`config.mk`:
```
export PLATFORM = asap7
export DESIGN_NAME = reg_bank_drain
export DESIGN_NICKNAME = d
export VERILOG_FILES = /design/src/rtl/aggr_pkg.sv /design/src/rtl/register.sv /design/src/rtl/reg_bank_drain.sv
export SDC_FILE = /design/constraint.sdc
export NUM_CORES = 1
export LEC_CHECK = 0
export BUFFER_PORTS_ARGS = -buffer_cell BUFx3_ASAP7_75t_R
export CAP_MARGIN = 15
export CELL_PAD_IN_SITES_DETAIL_PLACEMENT = 1
export CELL_PAD_IN_SITES_GLOBAL_PLACEMENT = 1
export CORE_UTILIZATION = 34
export CORNER = TC
export CTS_CLUSTER_SIZE = 25
export DETAILED_ROUTE_END_ITERATION = 10
export GPL_TIMING_DRIVEN = 0
export PLACE_DENSITY_LB_ADDON = 0.1
export REMOVE_ABC_BUFFERS = 1
export SYNTH_ARGS = -nofsm -noshare
export SYNTH_HDL_FRONTEND = slang
export SYNTH_SLANG_ARGS = --single-unit
```
`constraint.sdc`:
```
# times in ps, capacitances in fF
create_clock -name clk -period 570 [get_ports clk]
set_input_delay 0 -clock clk [delete_from_list [all_inputs] [get_ports clk]]
set_output_delay 0 -clock clk [all_outputs]
set_load 3 [all_outputs]
```
`src/rtl/aggr_pkg.sv`:
```
// ---------------------------------------------------------------------------
// aggr_pkg
//  Shared definitions for the aggregation datapath: accumulator width, the
//  drain FSM state encoding and a helper that derives a minimum-1 index width.
// ---------------------------------------------------------------------------
package aggr_pkg;

  // Default width of one accumulator register entry.
  localparam int ACC_WIDTH = 20;

  // Drain FSM encoding. DR_LOAD is kept in the encoding even though the
  // normal drain path goes straight from DR_IDLE to DR_SEND.
  typedef enum logic [1:0] {
    DR_IDLE = 2'd0,
    DR_LOAD = 2'd1,
    DR_SEND = 2'd2,
    DR_DONE = 2'd3
  } drain_state_t;

  // Index width for a bank of 'depth' entries, never less than one bit.
  function automatic int idx_width(input int depth);
    return ($clog2(depth) > 1) ? $clog2(depth) : 1;
  endfunction

endpackage

```
`src/rtl/register.sv`:
```
// ---------------------------------------------------------------------------
// register
//  Generic load-enabled holding register with asynchronous active-low reset.
//  Ports:
//    clk     in   rising-edge clock
//    arst_n  in   asynchronous reset, active-low (clears q to zero)
//    we      in   load strobe; d is captured on the rising edge when high
//    d       in   WIDTH-bit data to load
//    q       out  WIDTH-bit registered value
// ---------------------------------------------------------------------------
module register #(
  parameter int WIDTH = 1
) (
  input  logic             clk,
  input  logic             arst_n,
  input  logic             we,
  input  logic [WIDTH-1:0] d,
  output logic [WIDTH-1:0] q
);

  logic [WIDTH-1:0] q_q;
  logic [WIDTH-1:0] q_d;

  always_comb begin
    q_d = q_q;
    if (we) begin
      q_d = d;
    end
  end

  always_ff @(posedge clk or negedge arst_n) begin
    if (!arst_n) begin
      q_q <= '0;
    end else begin
      q_q <= q_d;
    end
  end

  assign q = q_q;

endmodule

```
`src/rtl/reg_bank_drain.sv`:
```
// ---------------------------------------------------------------------------
// reg_bank_drain
//  Read side of the accumulator register bank. A start pulse in IDLE streams
//  all DEPTH entries out in index order over a valid/ready interface, one beat
//  per cycle when the consumer is ready, then pulses done for one cycle.
//  Each entry is sampled from bank_q on the edge it is loaded into the output
//  holding register; later bank changes to that entry are not reflected.
//
//  Ports:
//    clk        in   rising-edge clock
//    arst_n     in   asynchronous reset, active-low
//    start      in   begin a drain (only honoured in IDLE)
//    bank_q     in   flattened bank, entry i at [i*WIDTH +: WIDTH]
//    rd_clr     out  per-entry clear strobe toward the bank
//    out_data   out  entry value
//    out_idx    out  entry index of out_data
//    out_last   out  high when out_idx == DEPTH-1
//    out_valid  out  out_* holds a valid beat
//    out_ready  in   consumer accepts when out_valid && out_ready
//    busy       out  high while a drain is streaming
//    done       out  one-cycle pulse after the last beat is accepted
//
//  Build option (macro CLEAR_ON_READ_EN):
//    defined   : rd_clr[i] is a combinational strobe asserted on the cycle
//                entry i is accepted, so the bank clears it on that edge.
//    undefined : rd_clr is tied low and drains leave the bank untouched.
// ---------------------------------------------------------------------------
module reg_bank_drain
  import aggr_pkg::*;
#(
  parameter int WIDTH = ACC_WIDTH,
  parameter int DEPTH = 8,
  parameter int IDX_W = idx_width(DEPTH)
) (
  input  logic                   clk,
  input  logic                   arst_n,
  input  logic                   start,
  input  logic [DEPTH*WIDTH-1:0] bank_q,
  output logic [DEPTH-1:0]       rd_clr,
  output logic [WIDTH-1:0]       out_data,
  output logic [IDX_W-1:0]       out_idx,
  output logic                   out_last,
  output logic                   out_valid,
  input  logic                   out_ready,
  output logic                   busy,
  output logic                   done
);

  localparam int               HOLD_W   = WIDTH + IDX_W + 1;
  localparam logic [IDX_W-1:0] LAST_IDX = IDX_W'(DEPTH - 1);

  // Unpacked view of the bank for the read mux.
  logic [WIDTH-1:0] bank_arr [DEPTH];

  generate
    for (genvar gi = 0; gi < DEPTH; gi++) begin : g_unpack
      assign bank_arr[gi] = bank_q[gi*WIDTH +: WIDTH];
    end
  endgenerate

  drain_state_t state_q, state_d;
  logic         valid_q, valid_d;
  logic         busy_q,  busy_d;
  logic         done_q,  done_d;

  logic             load_we;
  logic [IDX_W-1:0] load_idx;
  logic [WIDTH-1:0] load_data;
  logic [HOLD_W-1:0] hold_d;
  logic [HOLD_W-1:0] hold_q;

  logic [WIDTH-1:0] hold_data;
  logic [IDX_W-1:0] hold_idx;
  logic             hold_last;
  logic             accept;

  assign {hold_last, hold_idx, hold_data} = hold_q;
  assign accept = valid_q && out_ready;

  // Next-state / load control. The index counter lives in the holding
  // register itself: the next entry to load is always current index + 1,
  // and a new drain always restarts from entry 0.
  always_comb begin
    state_d  = state_q;
    valid_d  = valid_q;
    busy_d   = busy_q;
    done_d   = 1'b0;
    load_we  = 1'b0;
    load_idx = '0;
    case (state_q)
      DR_IDLE: begin
        if (start) begin
          load_we  = 1'b1;
          load_idx = '0;
          valid_d  = 1'b1;
          busy_d   = 1'b1;
          state_d  = DR_SEND;
        end
      end
      DR_LOAD: begin
        // Not entered by the normal drain flow; if ever reached it restarts
        // the stream cleanly from entry 0.
        load_we  = 1'b1;
        load_idx = '0;
        valid_d  = 1'b1;
        busy_d   = 1'b1;
        state_d  = DR_SEND;
      end
      DR_SEND: begin
        if (accept) begin
          if (hold_last) begin
            valid_d = 1'b0;
            busy_d  = 1'b0;
            done_d  = 1'b1;
            state_d = DR_DONE;
          end else begin
            // Reload on the accepting edge for one beat per cycle.
            load_we  = 1'b1;
            load_idx = hold_idx + 1'b1;
          end
        end
      end
      DR_DONE: begin
        state_d = DR_IDLE;
      end
      default: begin
        state_d = DR_IDLE;
        valid_d = 1'b0;
        busy_d  = 1'b0;
      end
    endcase
  end

  // Bank read mux; compare-based so any DEPTH (including 1) indexes safely.
  always_comb begin
    load_data = '0;
    for (int i = 0; i < DEPTH; i++) begin
      if (load_idx == IDX_W'(i)) begin
        load_data = bank_arr[i];
      end
    end
  end

  assign hold_d = {(load_idx == LAST_IDX), load_idx, load_data};

  always_ff @(posedge clk or negedge arst_n) begin
    if (!arst_n) begin
      state_q <= DR_IDLE;
      valid_q <= 1'b0;
      busy_q  <= 1'b0;
      done_q  <= 1'b0;
    end else begin
      state_q <= state_d;
      valid_q <= valid_d;
      busy_q  <= busy_d;
      done_q  <= done_d;
    end
  end

  // Output holding register: {last, idx, data}.
  register #(
    .WIDTH (HOLD_W)
  ) u_hold (
    .clk    (clk),
    .arst_n (arst_n),
    .we     (load_we),
    .d      (hold_d),
    .q      (hold_q)
  );

  assign out_data  = hold_data;
  assign out_idx   = hold_idx;
  assign out_last  = hold_last;
  assign out_valid = valid_q;
  assign busy      = busy_q;
  assign done      = done_q;

`ifdef CLEAR_ON_READ_EN
  generate
    for (genvar gi = 0; gi < DEPTH; gi++) begin : g_clr
      assign rd_clr[gi] = accept && (hold_idx == IDX_W'(gi));
    end
  endgenerate
`else
  assign rd_clr = '0;
`endif

endmodule

```
* Word level (Yosys, flattened, before mapping) *
Cells that the tools add are included.

word-level totals
  flip-flop bits (word level) = 28
  bits in latches = 0
  bits in writable memories = 0
  ROM bits = 0
  input port bits = 164
  memories kept = 0

cells by class
  add/sub/neg operators = 1
  multiply operators = 0
  divide/modulo/power cells = 0
  magnitude comparators = 0
  equality and inequality tests = 13
  shift-type cells = 0
  multiplexer cells = 26
  bitwise operators = 0
  reduce and logical (&&, ||, !) cells = 6

operator list
  operator                                        count
  two-way mux 20 bit                              8
  == test 3 bit (second input constant)           4
  two-way mux 1 bit                               9
  two-way mux 3 bit                               3
  case mux 2 bit (4 select lines)                 1
  == test 3 x 2 -> 1 bit (second input constant)  2
  two-way mux 2 bit                               3
  case mux 1 bit (3 select lines)                 2
  == test 2 bit (second input constant)           2
  != test 2 bit (second input constant)           2
  AND reduction 4 bit                             1
  adder 3 x 1 -> 3 bit (second input constant)    1
  == test 3 x 1 -> 1 bit (second input constant)  1
  zero test 3 bit                                 1
  AND reduction 3 bit                             1
  nonzero test 3 bit                              1
  == test 2 x 1 -> 1 bit (second input constant)  1
  zero test 2 bit                                 1
  != test 2 x 1 -> 1 bit (second input constant)  1
  logical AND 1 bit                               1

* Logic depth before layout (Yosys ltp) *
Gate-level depths: netlist of run 1.

  depth in word-level cells = 13
  depth in mapped cells = 7
  depth with buffers taken out = 5

* By module *
From an unflattened synthesis of run 1, not the netlist that was laid out.

unflattened totals
  cells, all modules = 299
  area total of the unflattened synthesis = 39.176 µm²

by module, submodules not included
  module          instances  cells each  area each (µm²)
  reg_bank_drain  1          197         23.430
  register        1          102         15.746

* Least setup slack after synthesis of run 1 *
Ideal clock, no wire load.

  kind = reg2reg
  from = register state_q[1]
  to = register u_hold.q_q[0], in the netlist u_hold.q[0]
  arrival time = 265.4 ps
  data required time = 550.4 ps
  path slack = 285.0 ps
  stages on the path, launching flop included = 7
  path buffers = 1
  period minus slack after synthesis = 285.0 ps
  cells stage by stage = DFFASRHQNx1 -> NOR2x1 -> AND3x1 -> AND5x1 -> BUFx2 -> AO221x1 -> OA211x2

on the way
  cells in the longest elaborated chain, start to end = 11
  elaborated cells on any way between the ends = 21
  those cells by class = 9 x eq/ne; 10 x mux; 2 x reduce/logical

ends and longest elaborated chain
  what                             RTL line               text
  start, declared                  reg_bank_drain.sv:61   drain_state_t state_q, state_d;
  start signal, assigned           reg_bank_drain.sv:153  state_q <= state_d;
  == test 2 bit                    reg_bank_drain.sv:90   case (state_q)
  two-way mux 3 bit                --
  zero test 3 bit                  reg_bank_drain.sv:138  if (load_idx == IDX_W'(i)) begin
  two-way mux 20 bit (8 in a row)  reg_bank_drain.sv:138
  end signal, assigned             register.sv:35         q_q <= q_d;
  end, declared                    register.sv:21         logic [WIDTH-1:0] q_q;

Parallel ways exist; a longest one is shown, timed or not.
A chain may end at the register's enable or synchronous reset.

* Final worst setup path of run 1 *
  from = register u_hold.q_q[21], in the netlist u_hold.q[21]
  to = register u_hold.q_q[9], in the netlist u_hold.q[9]

on the way
  cells in the longest elaborated chain, start to end = 13
  elaborated cells on any way between the ends = 20
  those cells by class = 1 x add/sub; 7 x eq/ne; 11 x mux; 1 x reduce/logical

ends and longest elaborated chain
  what                             RTL line               text
  adder 3 x 1 -> 3 bit (*)         reg_bank_drain.sv:119  load_idx = hold_idx + 1'b1;
  two-way mux 3 bit (*)            reg_bank_drain.sv:111  if (hold_last) begin
  two-way mux 3 bit (*)            reg_bank_drain.sv:110  if (accept) begin
  two-way mux 3 bit (*)            --
  zero test 3 bit                  reg_bank_drain.sv:138
  two-way mux 20 bit (7 in a row)  reg_bank_drain.sv:138
  two-way mux 20 bit (*)           reg_bank_drain.sv:138

Every way passes the cells marked *; elsewhere a longest branch is shown, timed or not.

==> results.cfg, run 1 <==
[place]
gp_congestion = 0.532
portBuffers = 190
hpwl_mm = 1.05
place_ws_ps = 82.2

[timing]
setup-tns-final_ps = 0
hold_viol = 0
rsz0062_at_grt = no
finClkSkew_ps = 7.20
fin_crit_sh_pct = 93.5
slew_violations = 0
tightest_slew_ps = 277
period_needed_ps = 533
setup_viol = 0
setup_ws_ps = 37.0
fmax_mhz = 1880
max_slew_margin_pct = 13.4

[hold_path]
hp-class = input pin to asynchronous set/reset pin

[routing]
postRouteAntennaNets = 0
totalWireLength_mm = 1.53
first_pass_iters = 4
drtIter0Drc = 158
route.detailed.drc = 0
wl_per_cell_microns = 2.37
vias_per_cell = 7.00
dr_total_vias = 4510

[power]
power_switching_mw = 0.261
pwr_density_cell_nw_per_um2 = 10500
p_clk_share_pct = 4.0
p_total_mw = 0.624
p_int_mw = 0.362
pwr-share-seq_pct = 21.2
ir_drop_mv = 3.79
switching_share_pct = 41.9
p_leak_nw = 47.5
p_comb_share_pct = 74.8

[global_route]
grt_pass1_vias = 4722
grt-busiest-layer = M2
grt_max_degree = 42
m3_usage_pct = 22.3
grt_use_m2_pct = 24.3
use_m4_pct = 3.43
grtUsageTotal_pct = 11.4
gr-total-overflow = 0
grt_pass1_wl_mm = 2.33

[synth]
synth_xor_area_share_pct = 0
synth_comb_area_leader = compound AO/OA/AOI/OAI gates
synth_area_per_cell_sq_um = 0.117
syn_inst = 328
synth-simple-area-share_pct = 18.6
ys_seq_area_share_pct = 27.6
async_flop_share_pct = 100
synth_seq_cells = 28
yosysUniqueCellTypes = 21
synth_ff_type = DFFASRHQNx1
synth_compound_area_share_pct = 41.6
yosys_warnings = 1
synthAdderAreaFrac_pct = 0
netlist_area_sq_um = 38.4

[outcome]
outcome = finished, final reports clean

[worst_setup_path]
rr_worst_depth = 6
path_cells = INVx1, AND5x1, AO221x1, BUFx2, OA211x2, BUFx2
crit_cells = 6
cp_top_family = buffers and inverters
worstPathRequired_ps = 609
path_common_cell = BUFx2
crit_type = flip-flop to flip-flop
cpPeakStageDelay_ps = 140
startpoint_type = flip-flop
end_kind = flip-flop
worstPathArrival_ps = 572
slowest_stage = DFFASRHQNx1
crit_buf_inv = 3
path_max_fanout = 25

[floorplanning]
io-pin-count = 199
die_w_microns = 12.6
die_h_microns = 12.6
fp.dieArea_sq_um = 160
num_rows = 39
start_util_pct = 34.5
coreArea_sq_um = 111

[final_layout]
finalNetCount = 731
layout_common_cells = BUFx3 (190), AO21x1 (64), BUFx2 (55), AO32x1 (41)
areaGrowthSynthToFinish_pct = 55.1
final_common_cell = BUFx3
multi_input_area_sq_um = 23.1
register_area_sq_um = 10.6
final_util_pct = 53.5
fillers = 911
num_antenna_cells = 0
layout-drive-gt1-share_pct = 55.5

[cts]
cts_max_level = 1
cts_tree = built
clockBufferDepth = 2
post-cts-setup-buffer-count = 0
clk_latency_ps = 55
cts_root_buf = BUFx2
cts.clk_slew.worst_paths_ps = 53
cts_inserted_buffers = 3
clkSinkCount = 28

[job]
maxCapViolations = 0
per-stage QoR:
step                      area, sq um  hold slack, ps  std cells
after floorplan                  36.6           -21.2        320
after global placement           55.5            13.1        588
after detailed placement         55.5            12.5        588
after CTS                        59.6            3.48        644
after global routing             59.6            1.50        644
final                            59.6            4.05        644
synth_stat cells (all sizes together), types with 20 or more instances:
library cell | instances | share of area (%)
DFFASRHQN | 28 | 28
AND2 | 25 | 5.7
BUF | 42 | 8.6
AO21 | 64 | 15
INV | 28 | 3.4
AO221 | 20 | 7.6
AO32 | 41 | 12
OR2 | 21 | 4.8
OA211 | 20 | 6.1
NAND2 | 23 | 5.2
final cells by class:
cell class,count,area share (%)
multi-input cells,228,38.8
repair buffers,242,34.2
clock inverters,1,0.122
inverters,28,2.18
flip-flops and latches,28,17.8
clock buffers,3,0.367
tie cells,36,2.64
well taps,78,3.82
timing repair:
action                                 4_1_cts  5_1_grt
endpoints found under the hold margin       48        0
hold buffers                                52        0
gates resized for setup                      0        0
layer usage:
metal	share of wire, %	routed length, microns
M2	36	554
M3	45	695
M4	9.4	144
M5	8.8	134
M6	0	0
M7	0	0
final timing paths:
check / start / to / slack [ps]
worst max-delay path: u_hold.q[21]$_DFFE_PN0P_ / u_hold.q[9]$_DFFE_PN0P_ / 37
worst min-delay path: arst_n / u_hold.q[5]$_DFFE_PN0P_ / 4
worst max register to register: u_hold.q[21]$_DFFE_PN0P_ / u_hold.q[9]$_DFFE_PN0P_ / 37
worst min register to register: busy$_DFFE_PN0P_ / busy$_DFFE_PN0P_ / 65
max in group asynchronous: arst_n / u_hold.q[4]$_DFFE_PN0P_ / 532
min in group clk: bank_q[111] / u_hold.q[11]$_DFFE_PN0P_ / 5
power by group through the flow:
| stage | clock network [mW] | registers (mW) | logic, mW |
|---|---|---|---|
| after floorplan | 0 | 0.129 | 0.294 |
| after global placement | 0 | 0.133 | 0.404 |
| after detailed placement | 0 | 0.134 | 0.406 |
| after CTS | 0.0254 | 0.132 | 0.464 |
| after global routing | 0.0270 | 0.134 | 0.488 |
| final | 0.0250 | 0.132 | 0.467 |
worst min-delay path, stage by stage:
cell and delay (ps):
BUFx2 13, BUFx2 16, BUFx3 15, BUFx2 56
cell families (layout without fill, tap and decap cells):
group           count (synthesis)  count (layout)
buf+inv                        70             274
flops                          28              28
other cells                     2              36
compound gates                148             148
simple gates                   80              80
registers in the layout, indices dropped and copies added, names as in the netlist:
signal	cells
busy	1
state_q	2
done	1
u_hold.q	24
Power figures use the tool's default switching activity.
==> run 2: changes to the inputs <==
- RECOVER_POWER: default -> 25
==> run 2 against run 1 <==
Clock skew stayed put. Power hardly changed. Core utilization hardly changed. Sequential power hardly changed. Sequential cell count stayed put. Via count hardly changed. Critical endpoint unchanged. Die area stayed put. Sequential share of layout area hardly changed. Maximum frequency stayed put. Clock power hardly changed. Design area hardly changed.
==> results.cfg, run 2 (same netlist as run 1, synthesis figures left out) <==
[routing]
postRouteAntennaNets = 0
totalWireLength_mm = 1.53
vias_per_cell = 7.00
route.detailed.drc = 0
dr_total_vias = 4507
first_pass_iters = 4
drtIter0Drc = 158
wl_per_cell_microns = 2.37

[timing]
fin_crit_sh_pct = 93.5
max_slew_margin_pct = 13.4
fmax_mhz = 1880
setup_viol = 0
slew_violations = 0
tightest_slew_ps = 277
period_needed_ps = 533
rsz0062_at_grt = no
hold_viol = 0
setup_ws_ps = 37.0
finClkSkew_ps = 7.20
setup-tns-final_ps = 0

[cts]
cts_root_buf = BUFx2
cts_tree = built
cts_inserted_buffers = 3
cts_max_level = 1
ctsResizeCount = 0
cts.clk_slew.worst_paths_ps = 53
clk_latency_ps = 55
clockBufferDepth = 2
clkSinkCount = 28

[global_route]
grt_pass1_wl_mm = 2.33
grt_pass1_vias = 4722
grt_max_degree = 42
grtUsageTotal_pct = 11.4
gr-total-overflow = 0

[floorplanning]
start_util_pct = 34.5
die_w_microns = 12.6
die_h_microns = 12.6
io-pin-count = 199
fp.dieArea_sq_um = 160
num_rows = 39
coreArea_sq_um = 111

[place]
place_ws_ps = 82.2
portBuffers = 190
hpwl_mm = 1.05
gp_congestion = 0.532
place_area_sq_um = 55.5

[power]
power_switching_mw = 0.261
p_comb_share_pct = 74.8
p_int_mw = 0.362
p_total_mw = 0.624
p_leak_nw = 47.5
ir_drop_mv = 3.79
p_clk_share_pct = 4.0
switching_share_pct = 41.9
pwr-share-seq_pct = 21.2
pwr_density_cell_nw_per_um2 = 10500

[worst_setup_path]
worstPathRequired_ps = 609
end_kind = flip-flop
startpoint_type = flip-flop
path_max_fanout = 25
worstPathArrival_ps = 572
reg2reg_slack_ps = 37
crit_type = flip-flop to flip-flop

[final_layout]
final_common_cell = BUFx3
final_cell_area_sq_um = 59.6
layout_common_cells = BUFx3 (189), AO21x1 (64), BUFx2 (56), AO32x1 (41)
finalNetCount = 731
areaGrowthSynthToFinish_pct = 55.0
num_antenna_cells = 0
layout-drive-gt1-share_pct = 55.5
largest_reg_flops = 24

[job]
maxCapViolations = 0

[outcome]
outcome = finished, final reports clean

[hold_path]
hp-class = input pin to asynchronous set/reset pin
## run 2: cell count changes in the layout (fill, tap and decap cells not counted)
| cell | change |
|---|---|
| BUFx2 | +1 |
| BUFx3 | -1 |
## run 2: worst paths after layout
| path | start | to | cells past startpoint |
|---|---|---|---|
| max | u_hold.q[21]$_DFFE_PN0P_ | u_hold.q[9]$_DFFE_PN0P_ | 6 |
| min | arst_n | u_hold.q[5]$_DFFE_PN0P_ | 4 |
| max reg2reg | u_hold.q[21]$_DFFE_PN0P_ | u_hold.q[9]$_DFFE_PN0P_ | 6 |
| min reg2reg | busy$_DFFE_PN0P_ | busy$_DFFE_PN0P_ | 1 |
| max in group asynchronous | arst_n | u_hold.q[4]$_DFFE_PN0P_ | 4 |
| min in group clk | bank_q[111] | u_hold.q[11]$_DFFE_PN0P_ | 4 |
## run 2: repair_timing
item,in CTS,in global routing
setup buffers,0,0
hold buffers,52,0
hold endpoints to repair,48,0
## run 2: layout make-up
cell class,instances,area [sq um]
clock buffers,3,0.219
tie cells,36,1.57
flip-flops and latches,28,10.6
well taps,78,2.27
repair buffers,242,20.4
clock inverters,1,0.0729
multi-input cells,228,23.1
inverters,28,1.30
fillers,912,51.9
## run 2: through the flow
stage	util [%]	cells	hold slack, ps
6_report	53.5	644	4.35
5_1_grt	53.5	644	1.50
4_1_cts	53.5	644	3.48
3_5_place_dp	49.8	588	12.5
3_3_place_gp	49.8	588	13.1
2_1_floorplan	-	320	-21.2
## run 2: power by group through the flow
stage	Clock [mW]	Sequential (mW)	Combinational, mW
after CTS	0.0254	0.132	0.464
final	0.0250	0.132	0.467
after global routing	0.0270	0.134	0.488
after detailed placement	0	0.134	0.406
after floorplan	0	0.129	0.294
after global placement	0	0.133	0.404
## run 2: metal layers
metal / vias to the layer above / share of wire, % / routed length [microns] / global-route usage (%)
M1: 1660 / - / - / -
M2: 2351 / 36 / 553 / 24.3
M3: 371 / 45 / 695 / 22.3
M4: 125 / 9.4 / 144 / 3.43
M5: 0 / 8.8 / 134 / 5.63
M6: 0 / 0 / 0 / 0
M7: - / 0 / 0 / 0
## run 2: worst max-delay path, cell delays in order, from the launching register on
cell and delay [ps]:
DFFASRHQNx1 140, INVx1 130, AND5x1 125, AO221x1 53, BUFx2 20, OA211x2 25, BUFx2 17
==> run 3: changes to the inputs <==
- CORE_UTILIZATION: 34 -> 29
- MAX_ROUTING_LAYER: default -> M5
- clock period: 570 -> 490 ps (I/O delays scaled with it)
==> run 3 against run 2 <==
Maximum frequency grew 13%. Die area increased by 14%. Via count fell by 0.82%. Register-to-register slack worse by 20 ps. Design area rose by 1.1%. Largest power group unchanged.
==> results.cfg, run 3 (same netlist as run 1, synthesis figures left out) <==
[outcome]
outcome = finished, final reports clean

[final_layout]
multi_input_area_sq_um = 23.4
largest_reg_flops = 24
register_area_sq_um = 10.6
layout_common_cells = BUFx3 (189), AO21x1 (64), BUFx2 (52), AO32x1 (41)
final_common_cell = BUFx3
final_util_pct = 46.4
layout-drive-gt1-share_pct = 56.2
fillers = 970
finalNetCount = 731
areaGrowthSynthToFinish_pct = 56.7
final_cell_area_sq_um = 60.2
stdcell_count = 650
num_antenna_cells = 0

[timing]
setup-tns-final_ps = 0
fin_crit_sh_pct = 96.6
hold_viol = 0
setup_ws_ps = 16.5
setup_viol = 0
rsz0062_at_grt = no
tightest_slew_ps = 213
hold_ws_ps = 5.34
max_slew_margin_pct = 33.6
finClkSkew_ps = 5.12
fmax_mhz = 2110
period_needed_ps = 474
slew_violations = 0

[place]
dp_cells = 594
place_ws_ps = -11.0
gp_congestion = 0.614
portBuffers = 190
place_area_sq_um = 55.7
hpwl_mm = 1.10

[hold_path]
hp-class = input pin to asynchronous set/reset pin

[power]
pwr_density_cell_nw_per_um2 = 12200
p_total_mw = 0.737
p_leak_nw = 48.0
ir_drop_mv = 4.23

[global_route]
grt_use_m2_pct = 22.1
use_m4_pct = 2.43
grt-busiest-layer = M2
grtUsageTotal_pct = 13.7
grt_pass1_vias = 4704
gr-total-overflow = 0
grt_max_degree = 42
grt_pass1_wl_mm = 2.38
m3_usage_pct = 21.3

[floorplanning]
io-pin-count = 199
coreArea_sq_um = 130
num_rows = 42
fp.dieArea_sq_um = 183
die_w_microns = 13.5
die_h_microns = 13.5
start_util_pct = 29.6

[worst_setup_path]
startpoint_type = flip-flop
worstPathArrival_ps = 516
worstPathRequired_ps = 532
crit_type = flip-flop to flip-flop
path_max_fanout = 26
reg2reg_slack_ps = 16
end_kind = flip-flop

[routing]
postRouteAntennaNets = 0
route.detailed.drc = 0
first_pass_iters = 4
totalWireLength_mm = 1.61
drtIter0Drc = 150
dr_total_vias = 4470
vias_per_cell = 6.88
wl_per_cell_microns = 2.47

[cts]
clk_latency_ps = 58
cts_max_level = 1
clockBufferDepth = 2
cts.clk_slew.worst_paths_ps = 32
cts_root_buf = BUFx4
cts_tree = built
cts_inserted_buffers = 3
clkSinkCount = 28

[job]
maxCapViolations = 0
## run 3: final cells by class
class,count,share of cell area [%]
inverter,28,2.18
multi-input combinational,228,38.9
clock buffer,3,0.508
clock inverter,1,0.121
timing repair buffer,242,34.0
tap,84,4.07
tie,36,2.61
sequential,28,17.6
## run 3: per-layer routing
layer | vias up | routed length, microns
M6 | 0 | 0
M1 | 1660 | -
M4 | 121 | 143
M2 | 2358 | 596
M3 | 331 | 728
M7 | - | 0
M5 | 0 | 138
## run 3: report_power, final
group | total, mW | leakage, nW | switching [mW] | internal [mW]
Clock | 0.0345 | 0.435 | 0.0224 | 0.0121
Combinational | 0.550 | 42.6 | 0.252 | 0.298
Sequential | 0.153 | 5.01 | 0.0349 | 0.118
Total | 0.737 | 48.0 | 0.309 | 0.428
## run 3: worst paths after layout
check / start / to / cells past startpoint
max: state_q[1]$_DFFE_PN0P_ / u_hold.q[19]$_DFFE_PN0P_ / 7
min: arst_n / u_hold.q[6]$_DFFE_PN0P_ / 4
max reg2reg: state_q[1]$_DFFE_PN0P_ / u_hold.q[19]$_DFFE_PN0P_ / 7
min reg2reg: busy$_DFFE_PN0P_ / busy$_DFFE_PN0P_ / 1
max in group asynchronous: arst_n / u_hold.q[18]$_DFFE_PN0P_ / 4
min in group clk: bank_q[110] / u_hold.q[10]$_DFFE_PN0P_ / 4
## run 3: critical path, cell delays in order, from the launching register on
cell and delay [ps]:
DFFASRHQNx1 82, NOR2x1 26, AND3x1 103, AND5x1 122
AO221x1 53, BUFx2 20, OA211x2 24, BUFx2 18
## run 3: timing repair
item / CTS / global route
setup endpoints to repair: 20 / 20
endpoints found under the hold margin: 48 / 0
setup buffers: 0 / 1
pin swaps: 0 / 0
resized for setup: 2 / 2
hold buffers: 51 / 0
